--- src/rtl/regfile_2r1w.sv ---
// rtl/regfile_2r1w.sv - two-read one-write register file with post-reset clear sweep
// Optional feature: define REGFILE_BYPASS_EN for write-first forwarding to the read ports.
// Reads are registered (one cycle latency); entry 0 is hardwired to zero when ZERO_REG=1.
module regfile_2r1w #(
  parameter int DATA_W   = 8,
  parameter int ADDR_W   = 5,
  parameter int ZERO_REG = 1
) (
  input  logic              clk,
  input  logic              rst,
  input  logic              ren,
  input  logic [ADDR_W-1:0] ra_sel,
  input  logic [ADDR_W-1:0] rb_sel,
  input  logic              we,
  input  logic [ADDR_W-1:0] wsel,
  input  logic [DATA_W-1:0] wdata,
  output logic [DATA_W-1:0] ra_data,
  output logic [DATA_W-1:0] rb_data,
  output logic              busy
);

  localparam int DEPTH = 2 ** ADDR_W;

  typedef enum logic {
    S_CLEAR = 1'b0,
    S_READY = 1'b1
  } state_t;

  state_t            r_state;
  logic [ADDR_W-1:0] r_clr_cnt;
  logic [DATA_W-1:0] r_mem [DEPTH];
  logic [DATA_W-1:0] r_ra_data;
  logic [DATA_W-1:0] r_rb_data;
  logic              r_busy;

  logic              w_wr_en;
  logic              w_last_clr;
  logic [DATA_W-1:0] w_ra_val;
  logic [DATA_W-1:0] w_rb_val;

  // A write to entry 0 is dropped when it is the hardwired zero register.
  assign w_wr_en    = we && !((ZERO_REG != 0) && (wsel == '0));
  assign w_last_clr = (r_clr_cnt == {ADDR_W{1'b1}});

  // Read-port value selection: zero register, optional forwarding, else stored contents.
  always_comb begin
    w_ra_val = r_mem[ra_sel];
    w_rb_val = r_mem[rb_sel];
    if ((ZERO_REG != 0) && (ra_sel == '0)) w_ra_val = '0;
    if ((ZERO_REG != 0) && (rb_sel == '0)) w_rb_val = '0;
`ifdef REGFILE_BYPASS_EN
    if (w_wr_en && (ra_sel == wsel)) w_ra_val = wdata;
    if (w_wr_en && (rb_sel == wsel)) w_rb_val = wdata;
`endif
  end

  // Control FSM: clear sweep after reset, then registered reads in READY.
  always_ff @(posedge clk) begin
    if (rst) begin
      r_state   <= S_CLEAR;
      r_clr_cnt <= '0;
      r_ra_data <= '0;
      r_rb_data <= '0;
      r_busy    <= 1'b1;
    end else begin
      case (r_state)
        S_CLEAR: begin
          r_clr_cnt <= r_clr_cnt + ADDR_W'(1);
          if (w_last_clr) begin
            r_state <= S_READY;
            r_busy  <= 1'b0;
          end
        end
        S_READY: begin
          if (ren) begin
            r_ra_data <= w_ra_val;
            r_rb_data <= w_rb_val;
          end
        end
        default: begin
          r_state <= S_CLEAR;
          r_busy  <= 1'b1;
        end
      endcase
    end
  end

  // Storage: the sweep zeroes one entry per cycle; the write port is live only in READY.
  always_ff @(posedge clk) begin
    if (!rst) begin
      if (r_state == S_CLEAR) begin
        r_mem[r_clr_cnt] <= '0;
      end else if (w_wr_en) begin
        r_mem[wsel] <= wdata;
      end
    end
  end

  assign ra_data = r_ra_data;
  assign rb_data = r_rb_data;
  assign busy    = r_busy;

endmodule

--- config.mk ---
export PLATFORM = ihp-sg13g2
export DESIGN_NAME = regfile_2r1w
export DESIGN_NICKNAME = d
export VERILOG_FILES = /design/src/rtl/regfile_2r1w.sv
export SDC_FILE = /design/constraint.sdc
export NUM_CORES = 1
export LEC_CHECK = 0
export ABC_AREA = 1
export BUFFER_PORTS_ARGS = -buffer_cell sg13g2_buf_2
export CAP_MARGIN = 30
export CORE_UTILIZATION = 55
export DETAILED_ROUTE_END_ITERATION = 8
export PLACE_DENSITY_LB_ADDON = 0.05
export REMOVE_ABC_BUFFERS = 1
export SLEW_MARGIN = 20
export SYNTH_ARGS = -nofsm -noshare
export SYNTH_HDL_FRONTEND = slang
export SYNTH_SLANG_ARGS = --single-unit
--- constraint.sdc ---
create_clock -name clk -period 1.37 [get_ports clk]
set_input_delay 0 -clock clk [delete_from_list [all_inputs] [get_ports clk]]
set_output_delay 0 -clock clk [all_outputs]
set_load 0.01 [all_outputs]
==> results by group, run 1 <==
Finish
  – Antenna diodes: 0
  – Share of layout cells above drive strength 1: roughly a fifth
  – Fin nets: between 3000 and 4000
  – Most common cell after layout, fill and taps aside: nand2_1
  – Non-Filler Instances: ~3300
  – Most frequent cells in the layout: nand2_1 (877), nand3_1 (577), dfrbpq_1 (279), tiehi (279), nand2_2 (207)
  – Synth-to-Final Area Change: 27.1%

CTS
  – Sink Count: approximately 280
  – Htree depth: 3
  – Root Buffer: buf_8
  – TritonCTS buffer count: 44
  – TritonCTS clock tree: built
  – Worst-path clk slew: 0.03 ns
  – Insertion delay to the later sink of the worst-skew pair: approximately 0.32 ns
  – Clk buf depth: 3

STA
  – Final min period: between 1 and 1.5 ns
  – Final worst slack: -0.126 ns
  – Fin crit share: 109%
  – Clock skew after layout: 0.0130 ns
  – RSZ-0062 raised after global routing: true
  – Max-fanout violation count: 0
  – Max frequency: 668 MHz
  – Fin. max-slew vios: 0
  – Slew at the pin closest to its max-slew limit: 0.322 ns
  – Fin. Hold Viols: 0
  – Slew HR: 87.1%
  – Final setup viols: 241

Power
  – Switching pwr: about 3.5 mW
  – Clk network pwr share: 36.6%
  – Part of the power in registers: 55.7%
  – Cell internal pwr: approximately 16 mW
  – PwrDens: 465 nW/um^2
  – Final total power: approximately 20 mW
  – Switching portion of total power: 17.4%
  – Comb pwr share: between 7 and 8%
  – Pleak: 1420 nW
  – Peak VDD IR: 21.1 mV

Setup path
  – Worst EP required: 1.57 ns
  – Crit-path leading delay family: simple AND/OR/NAND/NOR gates
  – Slowest stage cell, crit path: dfrbpq_1
  – Cells along the critical path: nand3_1 -> inv_4 -> nand2_2 -> buf_8 -> nand2_2 -> nand3_1 -> nor2_2 -> buf_8 -> buf_1 -> nand2_2 -> buf_8 -> nand2_2 -> nand2_1
  – CP Capture Type: register
  – Arrival time worst endpoint: 1.70 ns
  – Startpoint Class: register
  – Crit Path Max Fanout: 7
  – Top cell by count, worst path: nand2_2
  – Crit path largest cell delay: 0.19 ns
  – Buf+Inv Stages, Crit Path: 5
  – Critical path type: reg -> reg

Floorplanning
  – Die height: 282 um
  – Well Taps: 0
  – I/O pin count: 44
  – Core box area: 60600 sq um
  – Num rows: 65
  – Die area: 79600 sq um
  – Starting Density: 55.4%
  – DIE WIDTH: 282 um

Route
  – WL/cell: around 26 um
  – DRC Markers: 0
  – Via count: 18882
  – Routed vias/inst: 5.74
  – Final WL: between 80000 and 90000 um
  – Iter 0 DRT Violations: approximately 1400
  – Routed Antenna Nets: 0
  – TritonRoute pass-1 iters: 5

Run
  – Maximum capacitance violations: 0

Outcome
  – Failing checks: setup timing
  – Status: complete, but fails checks

Synthesis
  – Top post-synthesis cells by area: dfrbpq_1 (41%), nand2_1 (23%), nand3_1 (16%)
  – Synth cell types: 27
  – Avg Cell Area, Syn: about 13 sq um
  – Synth Register Bits: 279
  – Synth Instances: 2667
  – Register area share after synthesis: 40.7%
  – Top-area cell type share of the netlist area: between 40 and 50%
  – Mapped Area: 33600 sq um
  – Area leader, netlist: dfrbpq_1
  – Yosys warning total: 1

Hold path
  – Hold Crit Class: in -> reg

Global routing
  – GR Util All Layers: 14.0%
  – Vias in the first global route: 18569
  – Largest net degree at the start of global routing: 9
  – GRT overflow: 0
  – First-pass GRT wire length: 130000 um
  – Initial antenna violation count: 0

Place
  – Post-detail-place hpwl: 67900 um
  – Port Buffers: 43
  – Placer Congestion: 0.540
  – Dpl cells: 3221
[tightest hold or removal path: stages]
cell     delay [ns]
buf_2          0.06
nor2b_1        0.08
buf_8          0.10
nand3_1        0.06
nand2_2        0.04
[state kept, by name (all words and copies together) (netlist names)]
register   cells
r_clr_cnt      5
ra_data        8
r_state        1
r_mem        256
busy           1
rb_data        8
[routing by layer]
| metal | vias up | wire (um) | GRT usage [%] |
|---|---|---|---|
| Metal5 | - | 106 | 0 |
| Metal4 | 15 | 4790 | 0.448 |
| Metal1 | 9601 | - | - |
| Metal2 | 8542 | 42000 | 33.4 |
| Metal3 | 724 | 39600 | 23.3 |
[cell families (layout without fill, tap and decap cells)]
kind of cell	after synthesis	in the layout	synth area share, %
compound gates	104	104	2.84
buf+inv	443	789	12.8
flops	279	279	40.7
mux	2	2	0.108
other cells	1	279	0.0216
simple gates	1838	1838	43.5
[final timing paths]
check | from | endpoint | slack, ns | depth (start not counted)
max | r_state$_SDFF_PP0_ | r_mem[26][0]$_DFFE_PP_ | -0.13 | 13
max reg2reg | r_state$_SDFF_PP0_ | r_mem[26][0]$_DFFE_PP_ | -0.13 | 13
min reg2reg | r_mem[9][6]$_DFFE_PP_ | r_mem[9][6]$_DFFE_PP_ | 0.28 | 2
min | wdata[6] | r_mem[28][6]$_DFFE_PP_ | 0.06 | 5
[power by group through the flow]
stage,logic [mW],clock network (mW),registers (mW)
after detailed placement,1.36,0,11.2
after floorplan,0.579,0,11.1
final,1.53,7.26,11.1
after CTS,1.45,7.28,11.1
after global routing,1.66,7.58,11.1
after global placement,1.34,0,11.2
[cells in the mapped netlist, drive strengths merged]
cell	instances
a21oi	53
o21ai	51
tiehi	1
mux2	2
nand2	1084
inv	203
buf	240
nand3b	10
nor2b	30
nor2	102
nand2b	28
nor3	6
nand3	577
dfrbpq	279
and2	1
[per-stage QoR]
step | setup slack, ns | hold slack [ns] | util, % | area [sq um] | TNS (ns)
2_1_floorplan | -1.46 | 0.0527 | - | 32400 | -229.88
3_3_place_gp | -0.0799 | 0.195 | 64.1 | 38800 | -2.05
3_5_place_dp | -0.0919 | 0.199 | 64.1 | 38800 | -6.72
4_1_cts | -0.0844 | 0.0304 | 69.1 | 41900 | -9.14
5_1_grt | -0.227 | 0.0472 | 70.4 | 42700 | -37.00
6_report | -0.126 | 0.0605 | 70.4 | 42700 | -13.63
[area by class of cell]
cell class / instances / area [sq um]
Fill cell: 2984 / 17900
Multi-Input combinational cell: 1944 / 16400
Sequential cell: 279 / 13700
Timing Repair Buffer: 536 / 7420
Clock buffer: 49 / 2030
Tie cell: 279 / 2020
Inverter: 203 / 1140
Clock inverter: 1 / 5.44
[repair_timing]
item / CTS / global route
resized for setup: 159 / 159
setup endpoints to repair: 252 / 257
hold buffers: 2 / 0
hold endpoints to repair: 5 / 0
pin swaps: 25 / 38
setup buffers: 12 / 9
(Power assumes the default switching activity.)
==> inputs of run 2 (changes only) <==
==> constraint.sdc (replaced) <==
create_clock -name clk -period 1.7 [get_ports clk]
set_input_delay 0 -clock clk [delete_from_list [all_inputs] [get_ports clk]]
set_output_delay 0 -clock clk [all_outputs]
set_load 0.01 [all_outputs]
==> run 2 against run 1 <==
The flow now finishes without violations; global-route usage shrank 0.47 points; non-clock buffer count shrank 136; worst hold slack lost 0.012 ns; first-iteration DRC count shrank 7.4%; sequential cell count is the same; sequential share of layout area grew 3.8 points; critical path type is now in -> reg; critical endpoint is now r_mem[16][3]$_DFFE_PP_; largest cell class unchanged; highest routed layer unchanged.
==> results by group, run 2 (synthesis results as in run 1) <==
Setup path
  – CP Capture Type: register (unchanged)
  – Worst EP required: 1.89 ns (was 1.57 ns)
  – Reg-to-Reg Start: r_state$_SDFF_PP0_ (unchanged)
  – Arrival time worst endpoint: 1.82 ns (was 1.70 ns)
  – Slowest stage cell, crit path: dlygate4sd3_1 (was dfrbpq_1)
  – R2r worst-path depth: 12 (was 13)
  – Flop2flop setup slack: 0.10 ns (was -0.13 ns)
  – Crit Path Max Fanout: 8 (was 7)
  – Buf+Inv Stages, Crit Path: 8 (was 5)
  – Crit-path leading delay family: buffers and inverters (was simple AND/OR/NAND/NOR gates)
  – Critical path type: in -> reg (was reg -> reg)
  – Cells along the critical path: dlygate4sd3_1 -> buf_2 -> inv_8 -> nand3_1 -> inv_4 -> nand2_2 -> buf_4 -> a21oi_2 -> nor2b_2 -> buf_8 -> buf_4 -> nand2_1 -> buf_4 -> nand2_1 -> nand2_1 (was nand3_1 -> inv_4 -> nand2_2 -> buf_8 -> nand2_2 -> nand3_1 -> nor2_2 -> buf_8 -> buf_1 -> nand2_2 -> buf_8 -> nand2_2 -> nand2_1)
  – RR Endpoint: r_mem[16][3]$_DFFE_PP_ (was r_mem[26][0]$_DFFE_PP_)
  – Crit path largest cell delay: 0.36 ns (was 0.19 ns)
  – Startpoint Class: primary input (was register)

Route
  – Iter 0 DRT Violations: 1293 (was 1396)
  – Metal4 wire length: 5570 um (was 4790 um)
  – TritonRoute pass-1 iters: 5 (unchanged)
  – WL/cell: 26.4 um (was 26.3 um)
  – Via count: 18423 (was 18882)
  – Routed vias/inst: 5.84 (was 5.74)
  – DRC Markers: 0 (unchanged)
  – Detail Route Metal3 WL: 39100 um (was 39600 um)
  – Routed Antenna Nets: 0 (unchanged)
  – Final WL: 83400 um (was 86500 um)
  – Metal2 wire length: 38600 um (was 42000 um)

Hold path
  – Hold Crit Class: in -> reg (unchanged)
  – Min-Delay Endpoint: r_mem[6][4]$_DFFE_PP_ (was r_mem[28][6]$_DFFE_PP_)
  – Hold Path Depth: 5 (unchanged)
  – Hold Crit Start: wdata[4] (was wdata[6])

Place
  – Post-detail-place hpwl: 66400 um (was 67900 um)
  – Port Buffers: 43 (unchanged)
  – Placer Congestion: 0.547 (was 0.540)
  – Area after DPL: 35800 sq um (was 38800 sq um)
  – Dpl cells: 3091 (was 3221)

CTS
  – Root Buffer: buf_8 (unchanged)
  – Htree depth: 3 (unchanged)
  – TritonCTS clock tree: built (unchanged)
  – Insertion delay to the later sink of the worst-skew pair: 0.32 ns (about the same)
  – Sink Count: 279 (unchanged)
  – TritonCTS buffer count: 44 (unchanged)
  – Worst-path clk slew: 0.03 ns (about the same)
  – Clk buf depth: 3 (unchanged)

Power
  – Switching pwr: 2.72 mW (was 3.46 mW)
  – Comb pwr share: 6.3% (was 7.7%)
  – Cell internal pwr: 13.0 mW (was 16.4 mW)
  – Part of the power in registers: 56.6% (was 55.7%)
  – Peak VDD IR: 16.9 mV (was 21.1 mV)
  – PwrDens: 413 nW/um^2 (was 465 nW/um^2)
  – Switching portion of total power: 17.3% (was 17.4%)
  – Clk network pwr share: 37.0% (was 36.6%)
  – Pleak: 1560 nW (was 1420 nW)
  – Final total power: 15.7 mW (was 19.9 mW)

STA
  – Final setup viols: 0 (was 241)
  – Clock skew after layout: 0.0124 ns (was 0.0130 ns)
  – Fin. max-slew vios: 0 (unchanged)
  – Fin. Hold Viols: 0 (unchanged)
  – Slew HR: 85.8% (was 87.1%)
  – Max frequency: 614 MHz
  – Slew at the pin closest to its max-slew limit: 0.356 ns (was 0.322 ns)
  – Max-fanout violation count: 0 (unchanged)
  – Setup TNS: 0 ns (was -13.63 ns)
  – RSZ-0062 raised after global routing: false (was true)
  – Fin crit share: 95.8%
  – Final min period: 1.63 ns

Finish
  – Most flop-heavy register: r_mem (unchanged)
  – Multi-input gate area: 15700 sq um (was 16400 sq um)
  – Synth-to-Final Area Change: 13.5% (was 27.1%)
  – Most frequent cells in the layout: nand2_1 (1064), nand3_1 (577), dfrbpq_1 (279), tiehi (279), buf_1 (246) (was nand2_1 (877), nand3_1 (577), dfrbpq_1 (279), tiehi (279), nand2_2 (207))
  – FF+latch area: 13700 sq um (unchanged)
  – Antenna diodes: 0 (unchanged)
  – Share of layout cells above drive strength 1: 7.61% (was 18.7%)
  – Most common cell after layout, fill and taps aside: nand2_1 (unchanged)
  – Non-Filler Instances: 3155 (was 3291)
  – Fill cell count: 3382 (was 2984)
  – Max reg flops: 256 (unchanged)
  – Design area: 38100 sq um (was 42700 sq um)
  – Post-layout util: 62.9% (was 70.4%)
  – Fin nets: 3178 (was 3314)

Floorplanning
  – Die area: 79600 sq um (unchanged)
  – Num rows: 65 (unchanged)
  – Die height: 282 um (unchanged)
  – DIE WIDTH: 282 um (unchanged)
  – I/O pin count: 44 (unchanged)
  – Well Taps: 0 (unchanged)
  – Core box area: 60600 sq um (unchanged)
  – Starting Density: 55.4% (unchanged)

Global routing
  – Largest net degree at the start of global routing: 9 (unchanged)
  – First-pass GRT wire length: 125000 um (was 130000 um)
  – Initial antenna violation count: 0 (unchanged)
  – GRT overflow: 0 (unchanged)
  – Vias in the first global route: 17977 (was 18569)
  – GR Util All Layers: 13.5% (was 14.0%)

Outcome
  – Status: completed (was complete, but fails checks)

Run
  – Maximum capacitance violations: 0 (unchanged)
-- run 2: cell type report --
class | instances | area share (%)
multi-input cells | 1944 | 41.1
flip-flops and latches | 279 | 35.8
repair buffers | 400 | 9.47
clock buffers | 49 | 5.31
tie cells | 279 | 5.31
inverters | 203 | 2.96
clock inverters | 1 | 0.0143
-- run 2: what timing repair did --
item | 4_1_cts | 5_1_grt
setup endpoints to repair | 33 | 194
pin swaps | 0 | 6
resized for setup | 6 | 32
hold buffers | 1 | 0
cloned | 0 | 0
endpoints found under the hold margin | 6 | 0
setup buffers | 0 | 13
-- run 2: worst min-delay path: cells and delay by family --
| family | cells | cell delay, ns |
|---|---|---|
| buffers and inverters | 2 | 0.15 |
| AND/OR/NAND/NOR | 3 | 0.18 |
-- run 2: how the worst max path moves through the flow --
stage	end	from	cells past startpoint
finish	r_mem[16][3]$_DFFE_PP_	rst	15
global route	r_mem[6][5]$_DFFE_PP_	rst	15
CTS	r_mem[25][5]$_DFFE_PP_	r_state$_SDFF_PP0_	12
detailed placement	r_mem[5][3]$_DFFE_PP_	r_state$_SDFF_PP0_	11
global placement	r_mem[19][1]$_DFFE_PP_	r_state$_SDFF_PP0_	11
floorplan	r_mem[11][0]$_DFFE_PP_	r_state$_SDFF_PP0_	9
-- run 2: per-layer routing --
| layer | GRT usage, % | part of all wire [%] | up-vias |
|---|---|---|---|
| Metal1 | - | - | 9296 |
| Metal3 | 22.9 | 47 | 747 |
| Metal2 | 31.3 | 46 | 8362 |
| Metal4 | 0.864 | 6.7 | 18 |
| Metal5 | 0.00430 | 0.25 | - |
-- run 2: metrics by stage --
stage | hold WS (ns) | setup slack (ns)
finish | 0.0485 | 0.0710
global placement | 0.214 | 0.0762
floorplan | 0.0527 | -1.13
detailed placement | 0.224 | -0.132
CTS | 0.0225 | 0.00881
global route | 0.0297 | 0.0109
-- run 2: power by group through the flow --
stage / Clock [mW] / Combinational (mW) / Sequential (mW)
detailed placement: 0 / 0.941 / 8.99
global placement: 0 / 0.929 / 8.99
global route: 6.09 / 1.09 / 8.91
finish: 5.83 / 0.995 / 8.91
floorplan: 0 / 0.467 / 8.98
CTS: 5.83 / 0.949 / 8.91
==> inputs of run 3 (changes only) <==
--- a/config.mk
+++ b/config.mk
@@ -10,7 +10,7 @@
 export CAP_MARGIN = 30
 export CORE_UTILIZATION = 55
 export DETAILED_ROUTE_END_ITERATION = 8
-export PLACE_DENSITY_LB_ADDON = 0.05
+export PLACE_DENSITY = 0.73
 export REMOVE_ABC_BUFFERS = 1
 export SLEW_MARGIN = 20
 export SYNTH_ARGS = -nofsm -noshare
==> run 3 against run 2 <==
Sequential power is essentially flat; sequential cell count unchanged; non-clock buffer count is 5 higher; clock power hardly changed; combinational power about the same; critical path type is now reg -> reg; critical endpoint is now r_mem[13][0]$_DFFE_PP_; largest cell class unchanged.
==> results by group, run 3 (synthesis results as in run 1) <==
Outcome
  – Status: completed (unchanged)

Hold path
  – Hold Crit Class: in -> reg (unchanged)

Global routing
  – Initial antenna violation count: 0 (unchanged)
  – Vias in the first global route: 17679 (was 17977)
  – GR Util All Layers: 13.4% (was 13.5%)
  – First-pass GRT wire length: 124000 um (was 125000 um)
  – GRT overflow: 0 (unchanged)
  – Largest net degree at the start of global routing: 9 (unchanged)

Floorplanning
  – Starting Density: 55.4% (unchanged)
  – Die height: 282 um (unchanged)
  – I/O pin count: 44 (unchanged)
  – Die area: 79600 sq um (unchanged)
  – Core box area: 60600 sq um (unchanged)
  – Num rows: 65 (unchanged)
  – Well Taps: 0 (unchanged)
  – DIE WIDTH: 282 um (unchanged)

CTS
  – TritonCTS buffer count: 44 (unchanged)
  – Insertion delay to the later sink of the worst-skew pair: 0.31 ns (was 0.32 ns)
  – TritonCTS clock tree: built (unchanged)
  – Root Buffer: buf_8 (unchanged)
  – Sink Count: 279 (unchanged)
  – Clk buf depth: 3 (unchanged)
  – Worst-path clk slew: 0.03 ns (about the same)
  – Htree depth: 3 (unchanged)

Finish
  – Fin nets: 3183 (was 3178)
  – Antenna diodes: 0 (unchanged)
  – Most flop-heavy register: r_mem (unchanged)
  – Max reg flops: 256 (unchanged)
  – Synth-to-Final Area Change: 13.8% (was 13.5%)
  – Post-layout util: 63.0% (was 62.9%)
  – Most frequent cells in the layout: nand2_1 (1054), nand3_1 (577), dfrbpq_1 (279), tiehi (279), buf_1 (243) (was nand2_1 (1064), nand3_1 (577), dfrbpq_1 (279), tiehi (279), buf_1 (246))
  – Most common cell after layout, fill and taps aside: nand2_1 (unchanged)
  – Design area: 38200 sq um (was 38100 sq um)
  – Share of layout cells above drive strength 1: 7.94% (was 7.61%)

Route
  – Routed vias/inst: 5.93 (was 5.84)
  – Routed Antenna Nets: 0 (unchanged)
  – TritonRoute pass-1 iters: 4 (was 5)
  – Iter 0 DRT Violations: 1295 (was 1293)
  – Via count: 18745 (was 18423)
  – WL/cell: 26.4 um (about the same)
  – Final WL: 83400 um (about the same)
  – DRC Markers: 0 (unchanged)

Setup path
  – CP Capture Type: register (unchanged)
  – Crit path largest cell delay: 0.22 ns (was 0.36 ns)
  – Startpoint Class: register (was primary input)
  – Buf+Inv Stages, Crit Path: 5 (was 8)
  – Slowest stage cell, crit path: nor2b_2 (was dlygate4sd3_1)
  – Crit-path leading delay family: simple AND/OR/NAND/NOR gates (was buffers and inverters)
  – Flop2flop setup slack: 0.06 ns (was 0.10 ns)
  – Arrival time worst endpoint: 1.82 ns (about the same)
  – Crit Path Max Fanout: 7 (was 8)
  – Worst EP required: 1.89 ns (about the same)
  – Cells along the critical path: nand3_1 -> inv_4 -> nand2_2 -> buf_1 -> a21oi_2 -> nor2b_2 -> buf_8 -> buf_2 -> buf_2 -> nand3_1 -> nand2_1 (was dlygate4sd3_1 -> buf_2 -> inv_8 -> nand3_1 -> inv_4 -> nand2_2 -> buf_4 -> a21oi_2 -> nor2b_2 -> buf_8 -> buf_4 -> nand2_1 -> buf_4 -> nand2_1 -> nand2_1)
  – Critical path type: reg -> reg (was in -> reg)

Power
  – Peak VDD IR: 15.0 mV (was 16.9 mV)
  – Final total power: 15.7 mW (about the same)
  – Pleak: 1560 nW (about the same)
  – PwrDens: 412 nW/um^2 (was 413 nW/um^2)

STA
  – Slew HR: 85.4% (was 85.8%)
  – Max frequency: 611 MHz (was 614 MHz)
  – Final min period: 1.64 ns (was 1.63 ns)
  – Setup TNS: 0 ns (unchanged)
  – RSZ-0062 raised after global routing: true (was false)
  – Max-fanout violation count: 0 (unchanged)
  – Slew at the pin closest to its max-slew limit: 0.366 ns (was 0.356 ns)
  – Fin crit share: 96.2% (was 95.8%)
  – Clock skew after layout: 0.00963 ns (was 0.0124 ns)
  – WHS: 0.0554 ns (was 0.0485 ns)
  – Final setup viols: 0 (unchanged)
  – Fin. max-slew vios: 0 (unchanged)
  – Fin. Hold Viols: 0 (unchanged)

Run
  – Maximum capacitance violations: 0 (unchanged)

Place
  – Post-detail-place hpwl: 67000 um (was 66400 um)
  – Placer Congestion: 0.588 (was 0.547)
  – Area after DPL: 35700 sq um (was 35800 sq um)
  – Port Buffers: 43 (unchanged)
-- run 3: cell types whose count changed in the layout (fill, tap and decap cells not counted), moves of 3 or more --
cell	previous run	this run
nand2_1	1064	1054
buf_2	109	120
buf_1	246	243
dlygate4sd3_1	1	8
buf_4	24	14
nand2_2	20	30
-- run 3: what timing repair did --
action | in CTS | in global routing
gates resized for setup | 15 | 53
pin swaps | 3 | 7
endpoints found under the setup margin | 134 | 245
hold endpoints to repair | 8 | 0
setup buffers | 2 | 8
hold buffers | 8 | 0
-- run 3: final cells by class --
class / instances / area (sq um)
clock inverters: 1 / 5.44
fillers: 3336 / 22400
repair buffers: 405 / 3660
multi-input cells: 1944 / 15700
tie cells: 279 / 2020
flip-flops and latches: 279 / 13700
clock buffers: 49 / 2030
inverters: 203 / 1130
-- run 3: worst paths after layout --
| kind | start | endpoint | cells past startpoint |
|---|---|---|---|
| hold / removal | wdata[7] | r_mem[4][7]$_DFFE_PP_ | 5 |
| setup / recovery | r_state$_SDFF_PP0_ | r_mem[13][0]$_DFFE_PP_ | 11 |
| hold reg to reg | r_mem[6][4]$_DFFE_PP_ | r_mem[6][4]$_DFFE_PP_ | 2 |
| setup reg to reg | r_state$_SDFF_PP0_ | r_mem[13][0]$_DFFE_PP_ | 11 |
-- run 3: power by group --
part	total, mW	switching [mW]	internal [mW]
Combinational	1.00	0.677	0.324
Sequential	8.91	0.00719	8.91
Clock	5.83	2.04	3.79
-- run 3: worst min-delay path, delay by kind of cell --
family                 cells  cell delay [ns]
buffers and inverters      2             0.16
and+or+nand+nor            3             0.18
-- run 3: metrics by stage --
stage / worst slack (ns) / std cells
global route: -0.0185 / 3160
floorplan: -1.13 / 2705
detailed placement: -0.149 / 3092
global placement: -0.111 / 3092
finish: 0.0646 / 3160
CTS: 0.0000893 / 3152
-- run 3: routing by layer --
metal	wire (um)	vias to the layer above	share of wire (%)	global-route usage [%]
Metal3	38200	933	46	22.1
Metal5	394	-	0.47	0.0473
Metal4	6130	37	7.3	0.513
Metal1	-	9303	-	-
Metal2	38700	8472	46	31.7
